<file path="src/rtl/judge_display_scheduler.sv">
// Judge text hold timer plus score/combo bookkeeping for the 8-digit display.
// Optional macro JUDGE_COMBO_DISPLAY_EN: o_data shows combo during SHOW, score otherwise.
module judge_display_scheduler #(
    parameter int HOLD_CYCLES = 50_000_000,
    parameter int PERFECT_PTS = 10,
    parameter int NORMAL_PTS  = 5
) (
    input  logic        clk,
    input  logic        rst,
    input  logic        i_clear,
    input  logic        i_hit_valid,
    input  logic [1:0]  i_hit_judge,
    output logic [1:0]  o_judge,
    output logic [15:0] o_data,
    output logic [15:0] o_combo_max
);

    localparam int TW = (HOLD_CYCLES > 2) ? $clog2(HOLD_CYCLES) : 1;
    localparam logic [TW-1:0] TIMER_LOAD = TW'(HOLD_CYCLES - 1);
    localparam logic [16:0]   SAT_LIMIT  = 17'd9999;

    localparam logic [1:0] JUDGE_NONE    = 2'b00;
    localparam logic [1:0] JUDGE_MISS    = 2'b01;
    localparam logic [1:0] JUDGE_NORMAL  = 2'b10;
    localparam logic [1:0] JUDGE_PERFECT = 2'b11;

    typedef enum logic {IDLE, SHOW} state_t;

    state_t        state_q, state_d;
    logic [TW-1:0] timer_q, timer_d;
    logic [1:0]    judge_q, judge_d;
    logic [15:0]   score_q, score_d;
    logic [15:0]   combo_q, combo_d;
    logic [15:0]   combo_max_q, combo_max_d;
    logic [15:0]   data_q, data_d;

    logic          hit;
    logic [16:0]   pts;
    logic [16:0]   score_sum;
    logic [16:0]   combo_sum;

    assign hit = i_hit_valid && (i_hit_judge != JUDGE_NONE);

    always_comb begin
        // NOTE: every comb output gets a default first so no path leaves a latch;
        // blocking '=' is correct here, combo_d is read back below in the same pass.
        state_d     = state_q;
        timer_d     = timer_q;
        judge_d     = judge_q;
        score_d     = score_q;
        combo_d     = combo_q;
        combo_max_d = combo_max_q;
        data_d      = data_q;

        case (i_hit_judge)
            JUDGE_PERFECT: pts = 17'(PERFECT_PTS);
            JUDGE_NORMAL:  pts = 17'(NORMAL_PTS);
            default:       pts = '0;
        endcase
        // 17-bit sums so 9999 + points cannot wrap before the saturation compare
        score_sum = {1'b0, score_q} + pts;
        combo_sum = {1'b0, combo_q} + 17'd1;

        if (i_clear) begin
            state_d     = IDLE;
            timer_d     = '0;
            judge_d     = JUDGE_NONE;
            score_d     = '0;
            combo_d     = '0;
            combo_max_d = '0;
        end else if (hit) begin
            state_d = SHOW;
            timer_d = TIMER_LOAD;
            judge_d = i_hit_judge;
            score_d = (score_sum > SAT_LIMIT) ? SAT_LIMIT[15:0] : score_sum[15:0];
            if (i_hit_judge == JUDGE_MISS)
                combo_d = '0;
            else
                combo_d = (combo_sum > SAT_LIMIT) ? SAT_LIMIT[15:0] : combo_sum[15:0];
            combo_max_d = (combo_d > combo_max_q) ? combo_d : combo_max_q;
        end else begin
            case (state_q)
                SHOW: begin
                    if (timer_q == '0) begin
                        state_d = IDLE;
                        judge_d = JUDGE_NONE;
                    end else begin
                        timer_d = timer_q - TW'(1);
                    end
                end
                default: ;
            endcase
        end

`ifdef JUDGE_COMBO_DISPLAY_EN
        data_d = (state_d == SHOW) ? combo_d : score_d;
`else
        data_d = score_d;
`endif
    end

    // NOTE: sequential state uses non-blocking '<=' only; reset is synchronous
    // and overrides clear and hits because it is tested first.
    always_ff @(posedge clk) begin
        if (!rst) begin
            state_q     <= IDLE;
            timer_q     <= '0;
            judge_q     <= JUDGE_NONE;
            score_q     <= '0;
            combo_q     <= '0;
            combo_max_q <= '0;
            data_q      <= '0;
        end else begin
            state_q     <= state_d;
            timer_q     <= timer_d;
            judge_q     <= judge_d;
            score_q     <= score_d;
            combo_q     <= combo_d;
            combo_max_q <= combo_max_d;
            data_q      <= data_d;
        end
    end

    assign o_judge     = judge_q;
    assign o_data      = data_q;
    assign o_combo_max = combo_max_q;

endmodule

</file>
<file path="config.mk">
export PLATFORM = asap7
export DESIGN_NAME = judge_display_scheduler
export DESIGN_NICKNAME = d
export VERILOG_FILES = /design/src/rtl/judge_display_scheduler.sv
export SDC_FILE = /design/constraint.sdc
export NUM_CORES = 1
export LEC_CHECK = 0
export BUFFER_PORTS_ARGS = -buffer_cell BUFx2_ASAP7_75t_R
export CAP_MARGIN = 20
export CORE_MARGIN = 1.5
export CORE_UTILIZATION = 51
export CORNER = BC
export DETAILED_ROUTE_END_ITERATION = 10
export PLACE_DENSITY = 0.78
export REMOVE_ABC_BUFFERS = 1
export SYNTH_ARGS = -nofsm -noshare
export SYNTH_HDL_FRONTEND = slang
export SYNTH_SLANG_ARGS = --single-unit
</file>
<file path="constraint.sdc">
# times in ps, capacitances in fF
create_clock -name clk -period 470 [get_ports clk]
set_clock_uncertainty 20 [all_clocks]
set_input_delay 141 -clock clk [delete_from_list [all_inputs] [get_ports clk]]
set_output_delay 141 -clock clk [all_outputs]
set_load 5 [all_outputs]
</file>
==> results of run 1 <==
power groups by stage:
stage | clock network [µW] | logic (µW) | registers (µW)
after global routing | 220 | 94.1 | 241
final | 210 | 90.3 | 241
after detailed placement | 0 | 89.9 | 250
after CTS | 212 | 90.2 | 241
after floorplan | 0 | 74.9 | 249
after global placement | 0 | 89.1 | 250
area by class of cell:
class                           count  area [µm²]
Clock buffer                       11        1.79
Clock inverter                      5       0.729
Fill cell                         640        57.2
Inverter                           51        2.23
Multi-Input combinational cell    380        41.7
Sequential cell                    71        20.7
Tap cell                           84        2.45
Tie cell                            4       0.175
Timing Repair Buffer               45        3.43
stage by stage:
stage | area (µm²) | instances | util
4_1_cts | 73.2 | 651 | 0.561
3_3_place_gp | 70.7 | 635 | 0.542
5_1_grt | 73.2 | 651 | 0.561
6_report | 73.2 | 651 | 0.561
3_5_place_dp | 70.7 | 635 | 0.542
2_1_floorplan | 64.8 | 506 | -
worst paths after layout:
kind / end / slack, ps / cells after the start
worst max-delay path: o_combo_max[9] / 48 / 10
worst min-delay path: o_data[3] / 21 / 1
worst max register to register: o_combo_max[9] / 48 / 10
worst min register to register: o_data[3] / 21 / 1
logic make-up (layout without fill, tap and decap cells):
logic type	Yosys count	count (layout)
and+or+nand+nor	168	168
adders and majority gates	5	5
buffers and inverters	87	112
xor gates and xnor gates	28	28
DFF	71	71
AOI/OAI and AO/OA	179	179
other	1	4
critical path, cell delays in order, from the launching register on:
cell	delay [ps]
DFFHQNx1	54
OR5x2	65
OA31x2	39
AOI22x1	36
OA211x2	36
XNOR2x1	17
OA211x2	24
AND4x1	25
AO211x2	32
OAI21x1	36
AO21x2	30
cells in the final DEF, fill, tap and decap left out, types with 8 or more instances in the layout:
master,netlist,final
DFFHQNx1,71,71
INVx1,51,51
AO21x1,42,42
OA21x2,40,40
AND3x1,39,39
BUFx2,24,35
OA211x2,34,34
AND2x2,24,24
NOR2x1,23,23
NAND2x1,21,21
XNOR2x2,21,21
AND4x1,17,17
OR3x1,12,12
OR2x2,10,10
OAI21x1,10,10
AOI21x1,10,10
AO21x2,10,10
BUFx3,6,10
BUFx4,0,9
AO32x1,8,8
registers in the layout, summed over array words and instances (netlist names):
register and flops:
state_q 1, timer_q 26, o_combo_max 14, o_judge 2
combo_q 14, o_data 14
routing by layer:
layer,GRT usage,vias up
M7,0,-
M6,0,0
M5,0.0144,0
M4,0.0271,24
M3,0.149,287
M2,0.175,2684
M1,-,1956
synth_stat cells (all sizes together):
master / count
NOR3: 6
AOI221: 1
OR4: 5
INV: 51
AO21: 52
AND4: 17
OAI22: 3
OA31: 5
NAND2: 21
AO221: 5
OA211: 34
AOI22: 1
AND2: 24
OAI21: 10
MAJ: 4
XOR2: 3
AOI211: 5
AO22: 4
AND5: 3
AO32: 8
AO211: 1
BUF: 36
NOR2: 23
AND3: 39
OR3: 13
FA: 1
OR5: 5
DFFHQN: 71
XNOR2: 25
AOI21: 10
OR2: 10
OA21: 40
TIELO: 1
NAND3: 2
==> key figures, run 1 <==
Outcome
  – Status: completed

Power
  – Power Internal: 385 µW
  – Clock Power Share: 0.388
  – Sequential share of power: 0.445
  – Leak: 0.0496 µW
  – Combinational power share: 0.167
  – Sw power: between 150 and 200 µW
  – Tot Pwr: ~540 µW
  – Sw frac: 0.288
  – Worst vdd ir: around 0.0028 V
  – Pwr Density: 7390 mW/mm²

Synth
  – Xor/xnor cell area share of the yosys netlist: 0.0673
  – Sequential area share after synthesis: 0.305
  – Top cell type's share of synthesized area: 0.305
  – YS warnings: 1
  – Syn_area_per_cell: 0.126 µm²
  – Synthesized-area fraction occupied by adder cells: 0.0107
  – Number of synthesized register bits: 71
  – Largest family of logic cells by synthesized area: compound AO/OA/AOI/OAI gates
  – Yosys top cell by area: DFFHQNx1
  – Top cells by area, synth: DFFHQNx1 31%, OA21x2 6.0%, OA211x2 5.8%
  – Simple-gate share of the synthesized area: 0.238
  – Synthesized instance count: about 540
  – Compound-Gate Fraction of Synth Area: 0.299
  – Netlist cell types: 44
  – Synth Cell Area: ~68 µm²

Place
  – GP Congestion: 0.549
  – Dpl hpwl: around 950 µm
  – Port Buffers: 35
  – Pre-CTS setup slack: 10.9 ps

STA
  – Final Hold Viols: 0
  – Slew Viols, Final: 0
  – Worst hold slack: 21.0 ps
  – RSZ-0062 raised after global routing: no
  – Slew @ Worst Pin: 111 ps
  – Fmax achieved: 2370 MHz
  – Period utilisation layout: 0.898
  – Setup_tns: 0 ps
  – Slack of the critical path: 48.0 ps
  – Final setup viols: 0
  – Worst slew margin: 0.654
  – Fin crit period: 422 ps

GRT
  – Grt total ovfl: 0
  – First-pass GRT wire length: 2130 µm
  – Vias in the first global route: 4568
  – Overall global routing resource usage: 0.0755
  – Pin count of the biggest net entering global routing: 34

Detailed routing
  – Wire per inst: around 2 µm
  – M3 Wirelength: between 600 and 700 µm
  – DRT M2 WL: between 500 and 600 µm
  – ANT nets after route: 0
  – M4 WL post-DR: 134 µm
  – DRC: 0
  – Top Layer Used: M5
  – Routed wire length: 1310 µm
  – Starting DRC count in detailed routing: 74
  – Detailed-route via count: 4951
  – Initial DRT Pass Iterations: 5
  – Vias per Instance: 7.61

Floorplanning
  – Die Y: about 15 µm
  – Core region area: 130 µm²
  – Row cnt: 42
  – Die W: roughly 15 µm
  – Initial Util: 0.520
  – # IOs: 40
  – Die area: 211 µm²

Finish
  – Share of layout cells above drive strength 1: 0.383
  – Net count, final: 569
  – Synth-to-layout area growth: 7.93%
  – Ant diodes: 0

Clock network
  – # resized after CTS: 0
  – Clock transition at path regs: 19 ps
  – Clock sink total: 71
  – Clock insertion delay at the later pin of the skew report: 49 ps
  – Hold buffers post-CTS: 0
  – Htree depth: 3
  – CTS tree: done
  – TritonCTS Buffers: 9
  – Setup bufs post-CTS: 0
  – Root buf cell: BUFx4
  – Max clock buf depth: 2

Critical path
  – WP data required: 497 ps
  – Crit Path Max Fanout: 15
  – Crit Path Category: reg -> reg
  – Crit path DAT: 449 ps
  – Worst Setup SP: combo_q[1]
  – CP Launch Type: flip-flop
  – Reg2Reg Launch Point: combo_q[1]
  – CP endpoint kind: flip-flop

Hold path
  – Worst hold path type: reg -> reg
  – Hold path start: o_data[3]

Run
  – Maxcap violations: 0
Note: power is estimated with default switching activity, not from simulation.
==> inputs of run 2 (changes only) <==
- CORE_UTILIZATION: 51 -> 50
- PLACE_DENSITY: 0.78 -> 0.77
- clock period: 470 -> 398 ps (I/O delays scaled with it)
==> run 2 against run 1 <==
Net effect:
- global-route usage is 0.17 points higher
- register-to-register slack got worse by 33 ps
- largest cell class unchanged
- cell area rose by 3.5%
- count of clock-buffer cells in the layout unchanged
- critical endpoint is now o_combo_max[1]
==> key figures, run 2 (synthesis gave the netlist of run 1 again) <==
Finish
  – Most frequent cells in the layout: 71 x DFFHQNx1, 51 x INVx1, 42 x AO21x1
  – Synth-to-layout area growth: 11.7%
  – Share of layout cells above drive strength 1: 0.417 (+0.0340)
  – Largest register FFs: 26 (unchanged)
  – Net count, final: 602 (+5.8%)
  – Ant diodes: 0 (unchanged)
  – Largest reg by FF count: timer_q
  – Most common cell after layout, fill and taps aside: DFFHQNx1

GRT
  – Pin count of the biggest net entering global routing: 25 (-26%)
  – Overall global routing resource usage: 0.0772 (+0.00170)
  – Vias in the first global route: 4707 (+3.0%)
  – First-pass GRT wire length: 2200 µm (+3.1%)
  – Grt total ovfl: 0 (unchanged)

Critical path
  – WP data required: 413 ps (-84 ps)
  – Crit Path Max Fanout: 15 (unchanged)
  – Flop-to-flop setup slack: 15 ps (-33 ps)
  – Register-to-Register Path Depth: 12 (+2)
  – CP endpoint kind: flip-flop
  – Crit path DAT: 398 ps (-51 ps)
  – CP Launch Type: flip-flop
  – Crit Path Category: reg -> reg

Place
  – Dpl hpwl: 1020 µm (+7.0%)
  – Port Buffers: 35 (unchanged)
  – GP Congestion: 0.559 (+2.0%)

Floorplanning
  – # IOs: 40 (unchanged)
  – Die Y: 14.6 µm (+0.79%)
  – Row cnt: 42 (unchanged)
  – Die W: 14.6 µm (+0.79%)
  – Initial Util: 0.515 (-0.00484)
  – Core region area: 132 µm² (+0.94%)
  – Die area: 215 µm² (+1.6%)

Detailed routing
  – Initial DRT Pass Iterations: 3 (-2)
  – Wire per inst: 1.97 µm (-1.9%)
  – Starting DRC count in detailed routing: 130 (+76%)
  – Vias per Instance: 7.54 (-0.83%)
  – DRC: 0 (unchanged)
  – Detailed-route via count: 5159 (+4.2%)
  – Routed wire length: 1350 µm (+3.1%)
  – ANT nets after route: 0 (unchanged)

STA
  – Worst slew margin: 0.752 (+0.0977)
  – Fmax achieved: 2610 MHz (+10%)
  – Final setup viols: 0 (unchanged)
  – RSZ-0062 raised after global routing: no
  – Final Hold Viols: 0 (unchanged)
  – Slew @ Worst Pin: 79.3 ps (-31.3 ps)
  – Fin crit period: 383 ps (-39.4 ps)
  – Period utilisation layout: 0.961 (+0.0635)
  – Setup_tns: 0 ps (unchanged)
  – Worst hold slack: 22.0 ps (+1.05 ps)
  – Slew Viols, Final: 0 (unchanged)

Clock network
  – TritonCTS Buffers: 9 (unchanged)
  – Hold buffers post-CTS: 0 (unchanged)
  – Htree depth: 3 (unchanged)
  – Clock sink total: 71 (unchanged)
  – Clock transition at path regs: 19 ps (about the same)
  – Max clock buf depth: 2 (unchanged)
  – CTS tree: done
  – Clock insertion delay at the later pin of the skew report: 48 ps (about the same)
  – Root buf cell: BUFx4

Run
  – Maxcap violations: 0 (unchanged)

Hold path
  – Worst Hold Depth: 1 (unchanged)
  – Worst hold path type: reg -> reg

Power
  – Worst vdd ir: 0.00287 V (+1.0%)
  – Leak: 0.0533 µW (+7.6%)
  – Pwr Density: 7900 mW/mm² (+6.9%)

Outcome
  – Status: completed
## run 2: cell types whose count changed in the layout (fill, tap and decap cells not counted), sizes merged
cell     previous run  this run
BUF                56        89
CKINVDC             1         0
INV                55        56
## run 2: final timing paths
| kind | end | from |
|---|---|---|
| worst min register to register | o_data[3] | o_data[3] |
| worst max-delay path | o_combo_max[1] | combo_q[4] |
| worst max register to register | o_combo_max[1] | combo_q[4] |
| worst min-delay path | o_data[3] | o_data[3] |
## run 2: metal layers
metal / track usage / routed length (µm) / vias to the layer above
M7: 0 / 0 / -
M6: 0 / 0 / 0
M5: 0.0125 / 16 / 0
M4: 0.0311 / 151 / 22
M3: 0.152 / 646 / 297
M2: 0.180 / 531 / 2817
M1: - / - / 2023
## run 2: layout make-up
cell class,instances,area (µm²)
clock buffer,11,1.27
clock inverter,5,0.481
fill,645,55.8
inverter,51,2.23
multi-input combinational,380,41.7
sequential,71,20.7
tap,84,2.45
tie,4,0.175
timing repair buffer,78,6.78
## run 2: report_power, final
part	total (µW)	internal [µW]	leakage, µW	switching (µW)
clock	196	86.2	0.00138	110
sequential	284	277	0.0117	7.74
combinational	119	56.9	0.0403	61.6
## run 2: per-stage QoR
stage               area [µm²]  total power (µW)   util  std cells  worst slack, ps
floorplan                 64.8               383      -        506            -28.1
detailed placement        73.9               411  0.561        667            -25.0
CTS                       75.7               599  0.575        683             9.52
global placement          73.9               409  0.561        667            -20.7
global route              75.8               614  0.576        684             6.33
finish                    75.8               599  0.576        684             15.4
## run 2: worst max-delay path, cell delays in order (launching register included)
cell	delay [ps]
DFFHQNx1	40
OR5x2	59
OA31x2	31
BUFx3	22
NOR2x1	17
OA21x2	24
XNOR2x1	17
AND5x2	32
AND4x1	26
AO211x2	32
OAI21x1	14
BUFx6f	19
AOI211x1	11
## run 2: timing repair
action	in CTS	in global routing
endpoints found under the setup margin	0	12
setup buffers	0	1
gates resized for setup	0	0
==> inputs of run 3 (changes only) <==
- BUFFER_PORTS_ARGS: -buffer_cell BUFx2_ASAP7_75t_R -> -buffer_cell BUFx3_ASAP7_75t_R
==> run 3 against run 2 <==
Net effect:
- global-route usage hardly changed
- non-clock buffer count is 5 lower
- count of clock-buffer cells in the layout is 1 higher
- clock power is 15% higher
- worst setup slack worse by 2.0 ps
- wire length is 1.0% lower
- sequential power hardly changed
- largest power group unchanged
==> key figures, run 3 (synthesis gave the netlist of run 1 again) <==
Critical path
  – R2R Path End: o_combo_max[1]
  – CP endpoint kind: flip-flop
  – Reg2Reg Launch Point: combo_q[3]
  – Crit path largest cell delay: 55 ps (-4 ps)
  – CP Launch Type: flip-flop
  – Crit Path Max Fanout: 15 (unchanged)
  – Slowest cell on the critical path: OR5x2
  – WP data required: 412 ps (about the same)
  – Cells along the critical path: OR5x2, OA31x2, BUFx3, NOR2x1, OA21x2, XNOR2x1, AND5x2, AND4x1, AO211x2, OAI21x1, BUFx6f, AOI211x1
  – Flop-to-flop setup slack: 13 ps (-2 ps)
  – Crit Path Category: reg -> reg
  – Register-to-Register Path Depth: 12 (unchanged)
  – CP top delay family: simple AND/OR/NAND/NOR gates
  – CP bufs+invs: 2 (unchanged)
  – Crit path DAT: 399 ps (about the same)

Detailed routing
  – Vias per Instance: 7.42 (-1.7%)
  – M3 Wirelength: 639 µm (-1.1%)
  – DRT M2 WL: 537 µm (+1.1%)
  – Wire per inst: 1.96 µm (-0.31%)
  – DRC: 0 (unchanged)
  – Routed wire length: 1330 µm (-1.0%)
  – Detailed-route via count: 5036 (-2.4%)
  – Initial DRT Pass Iterations: 4 (+1)
  – ANT nets after route: 0 (unchanged)
  – Starting DRC count in detailed routing: 85 (-35%)
  – M4 WL post-DR: 134 µm (-11%)

Floorplanning
  – Die area: 215 µm² (unchanged)
  – Row cnt: 42 (unchanged)
  – Core region area: 132 µm² (unchanged)
  – Initial Util: 0.515 (unchanged)
  – Die W: 14.6 µm (unchanged)
  – Die Y: 14.6 µm (unchanged)
  – # IOs: 40 (unchanged)

Place
  – Port Buffers: 35 (unchanged)
  – Pre-CTS setup slack: -24.1 ps (+0.869 ps)
  – GP Congestion: 0.582 (+4.1%)
  – Dpl cell area: 73.9 µm² (about the same)
  – Dpl hpwl: 1010 µm (-0.84%)

Finish
  – Finished layout cell area: 76.2 µm² (+0.48%)
  – Reg area: 20.7 µm² (unchanged)
  – Ant diodes: 0 (unchanged)
  – Share of layout cells above drive strength 1: 0.412 (-0.00490)
  – Net count, final: 597 (-0.83%)
  – Area of the multi-input gates: 41.7 µm² (unchanged)
  – Most frequent cells in the layout: 71 x DFFHQNx1, 66 x BUFx3, 51 x INVx1
  – Synth-to-layout area growth: 12.3%
  – Most common cell after layout, fill and taps aside: DFFHQNx1
  – Number of fill cells in the layout: 706 (+9.5%)
  – Largest register FFs: 26 (unchanged)
  – Largest reg by FF count: timer_q

Clock network
  – Root buf cell: BUFx4
  – Clock sink total: 71 (unchanged)
  – CTS tree: done
  – Max clock buf depth: 2 (unchanged)
  – Htree depth: 3 (unchanged)
  – Clock insertion delay at the later pin of the skew report: 48 ps (about the same)
  – TritonCTS Buffers: 9 (unchanged)
  – Hold buffers post-CTS: 0 (unchanged)
  – Clock transition at path regs: 18 ps (about the same)

GRT
  – Gr busiest metal: M2
  – Pin count of the biggest net entering global routing: 27 (+8.0%)
  – First-pass GRT wire length: 2180 µm (-0.55%)
  – Vias in the first global route: 4684 (-0.49%)
  – GR Layer Usage M2: 0.177 (-0.00265)
  – M3 Use GR: 0.152 (-0.000285)
  – Grt total ovfl: 0 (unchanged)
  – Routing usage on M4: 0.0300 (-0.00111)
  – Overall global routing resource usage: 0.0769 (-0.000286)

Power
  – Tot Pwr: 627 µW (+4.7%)
  – Leak: 0.0541 µW (+1.5%)
  – Worst vdd ir: 0.00278 V (-3.1%)
  – Pwr Density: 8230 mW/mm² (+4.2%)

STA
  – Slew @ Worst Pin: 79.2 ps (-0.107 ps)
  – Worst hold slack: 20.8 ps (-1.20 ps)
  – Slack of the critical path: 13.5 ps (-1.95 ps)
  – Fmax achieved: 2600 MHz (-0.51%)
  – Fin crit period: 385 ps (+1.95 ps)
  – Final Hold Viols: 0 (unchanged)
  – Final setup viols: 0 (unchanged)
  – Period utilisation layout: 0.966 (+0.00490)
  – RSZ-0062 raised after global routing: no
  – Worst slew margin: 0.753 (about the same)
  – Slew Viols, Final: 0 (unchanged)

Hold path
  – Worst Hold Depth: 1 (unchanged)
  – Hold Crit Endpoint: o_data[3]
  – Hold path start: o_data[3]
  – Worst hold path type: reg -> reg

Outcome
  – Status: completed

Run
  – Maxcap violations: 0 (unchanged)
==> run 3: changes by cell type in the layout (fill, tap and decap cells not counted) <==
cell	previous run	this run
INVx5	1	2
BUFx2	35	0
BUFx3	35	66
BUFx24	0	1
INVx3	2	1
BUFx6f	8	7
INVx6	2	1
==> run 3: through the flow <==
stage	std cells	utilization	TNS (ps)
5_1_grt	679	0.579	0
4_1_cts	678	0.578	0
3_5_place_dp	662	0.562	-303
2_1_floorplan	506	-	-381
3_3_place_gp	662	0.562	-263
6_report	679	0.579	0
==> run 3: power breakdown <==
| part | internal (µW) | switching [µW] | total (µW) | leakage [µW] |
|---|---|---|---|---|
| registers | 277 | 7.89 | 285 | 0.0117 |
| logic | 56.2 | 60.9 | 117 | 0.0407 |
| clock network | 118 | 107 | 225 | 0.00177 |
==> run 3: how the worst max path moves through the flow <==
| stage | from | slack (ps) | cells past startpoint | endpoint |
|---|---|---|---|---|
| after global routing | combo_q[8] | 3 | 12 | o_combo_max[2] |
| after CTS | combo_q[3] | 7 | 11 | o_combo_max[9] |
| after floorplan | i_hit_judge[1] | -28 | 10 | o_combo_max[2] |
| after detailed placement | i_hit_judge[1] | -24 | 12 | o_combo_max[0] |
| final | combo_q[3] | 13 | 12 | o_combo_max[1] |
| after global placement | i_hit_judge[1] | -21 | 12 | o_combo_max[0] |
==> run 3: layout make-up <==
type	instances	share of cell area
clock buffers	12	0.0224
repair buffers	73	0.0892
inverters	51	0.0293
tie cells	4	0.00230
clock inverters	4	0.00517
multi-input cells	380	0.548
flip-flops and latches	71	0.272
well taps	84	0.0322
==> run 3: what timing repair did <==
item,4_1_cts,5_1_grt
setup endpoints to repair,0,14
setup buffers,0,1
resized for setup,0,0
==> run 3: layer usage <==
layer,up-vias,part of all wire
M1,2014,-
M2,2746,0.40
M3,251,0.48
M4,25,0.10
M5,0,0.015
M6,0,0
M7,-,0
==> run 3: worst register-to-register path: cells and delay by family, from the launching register on <==
kind / cells / stage delay, ps
and+or+nand+nor: 4 / 129
AOI/OAI and AO/OA: 5 / 115
DFF: 1 / 48
buffers and inverters: 2 / 42
xor gates and xnor gates: 1 / 17
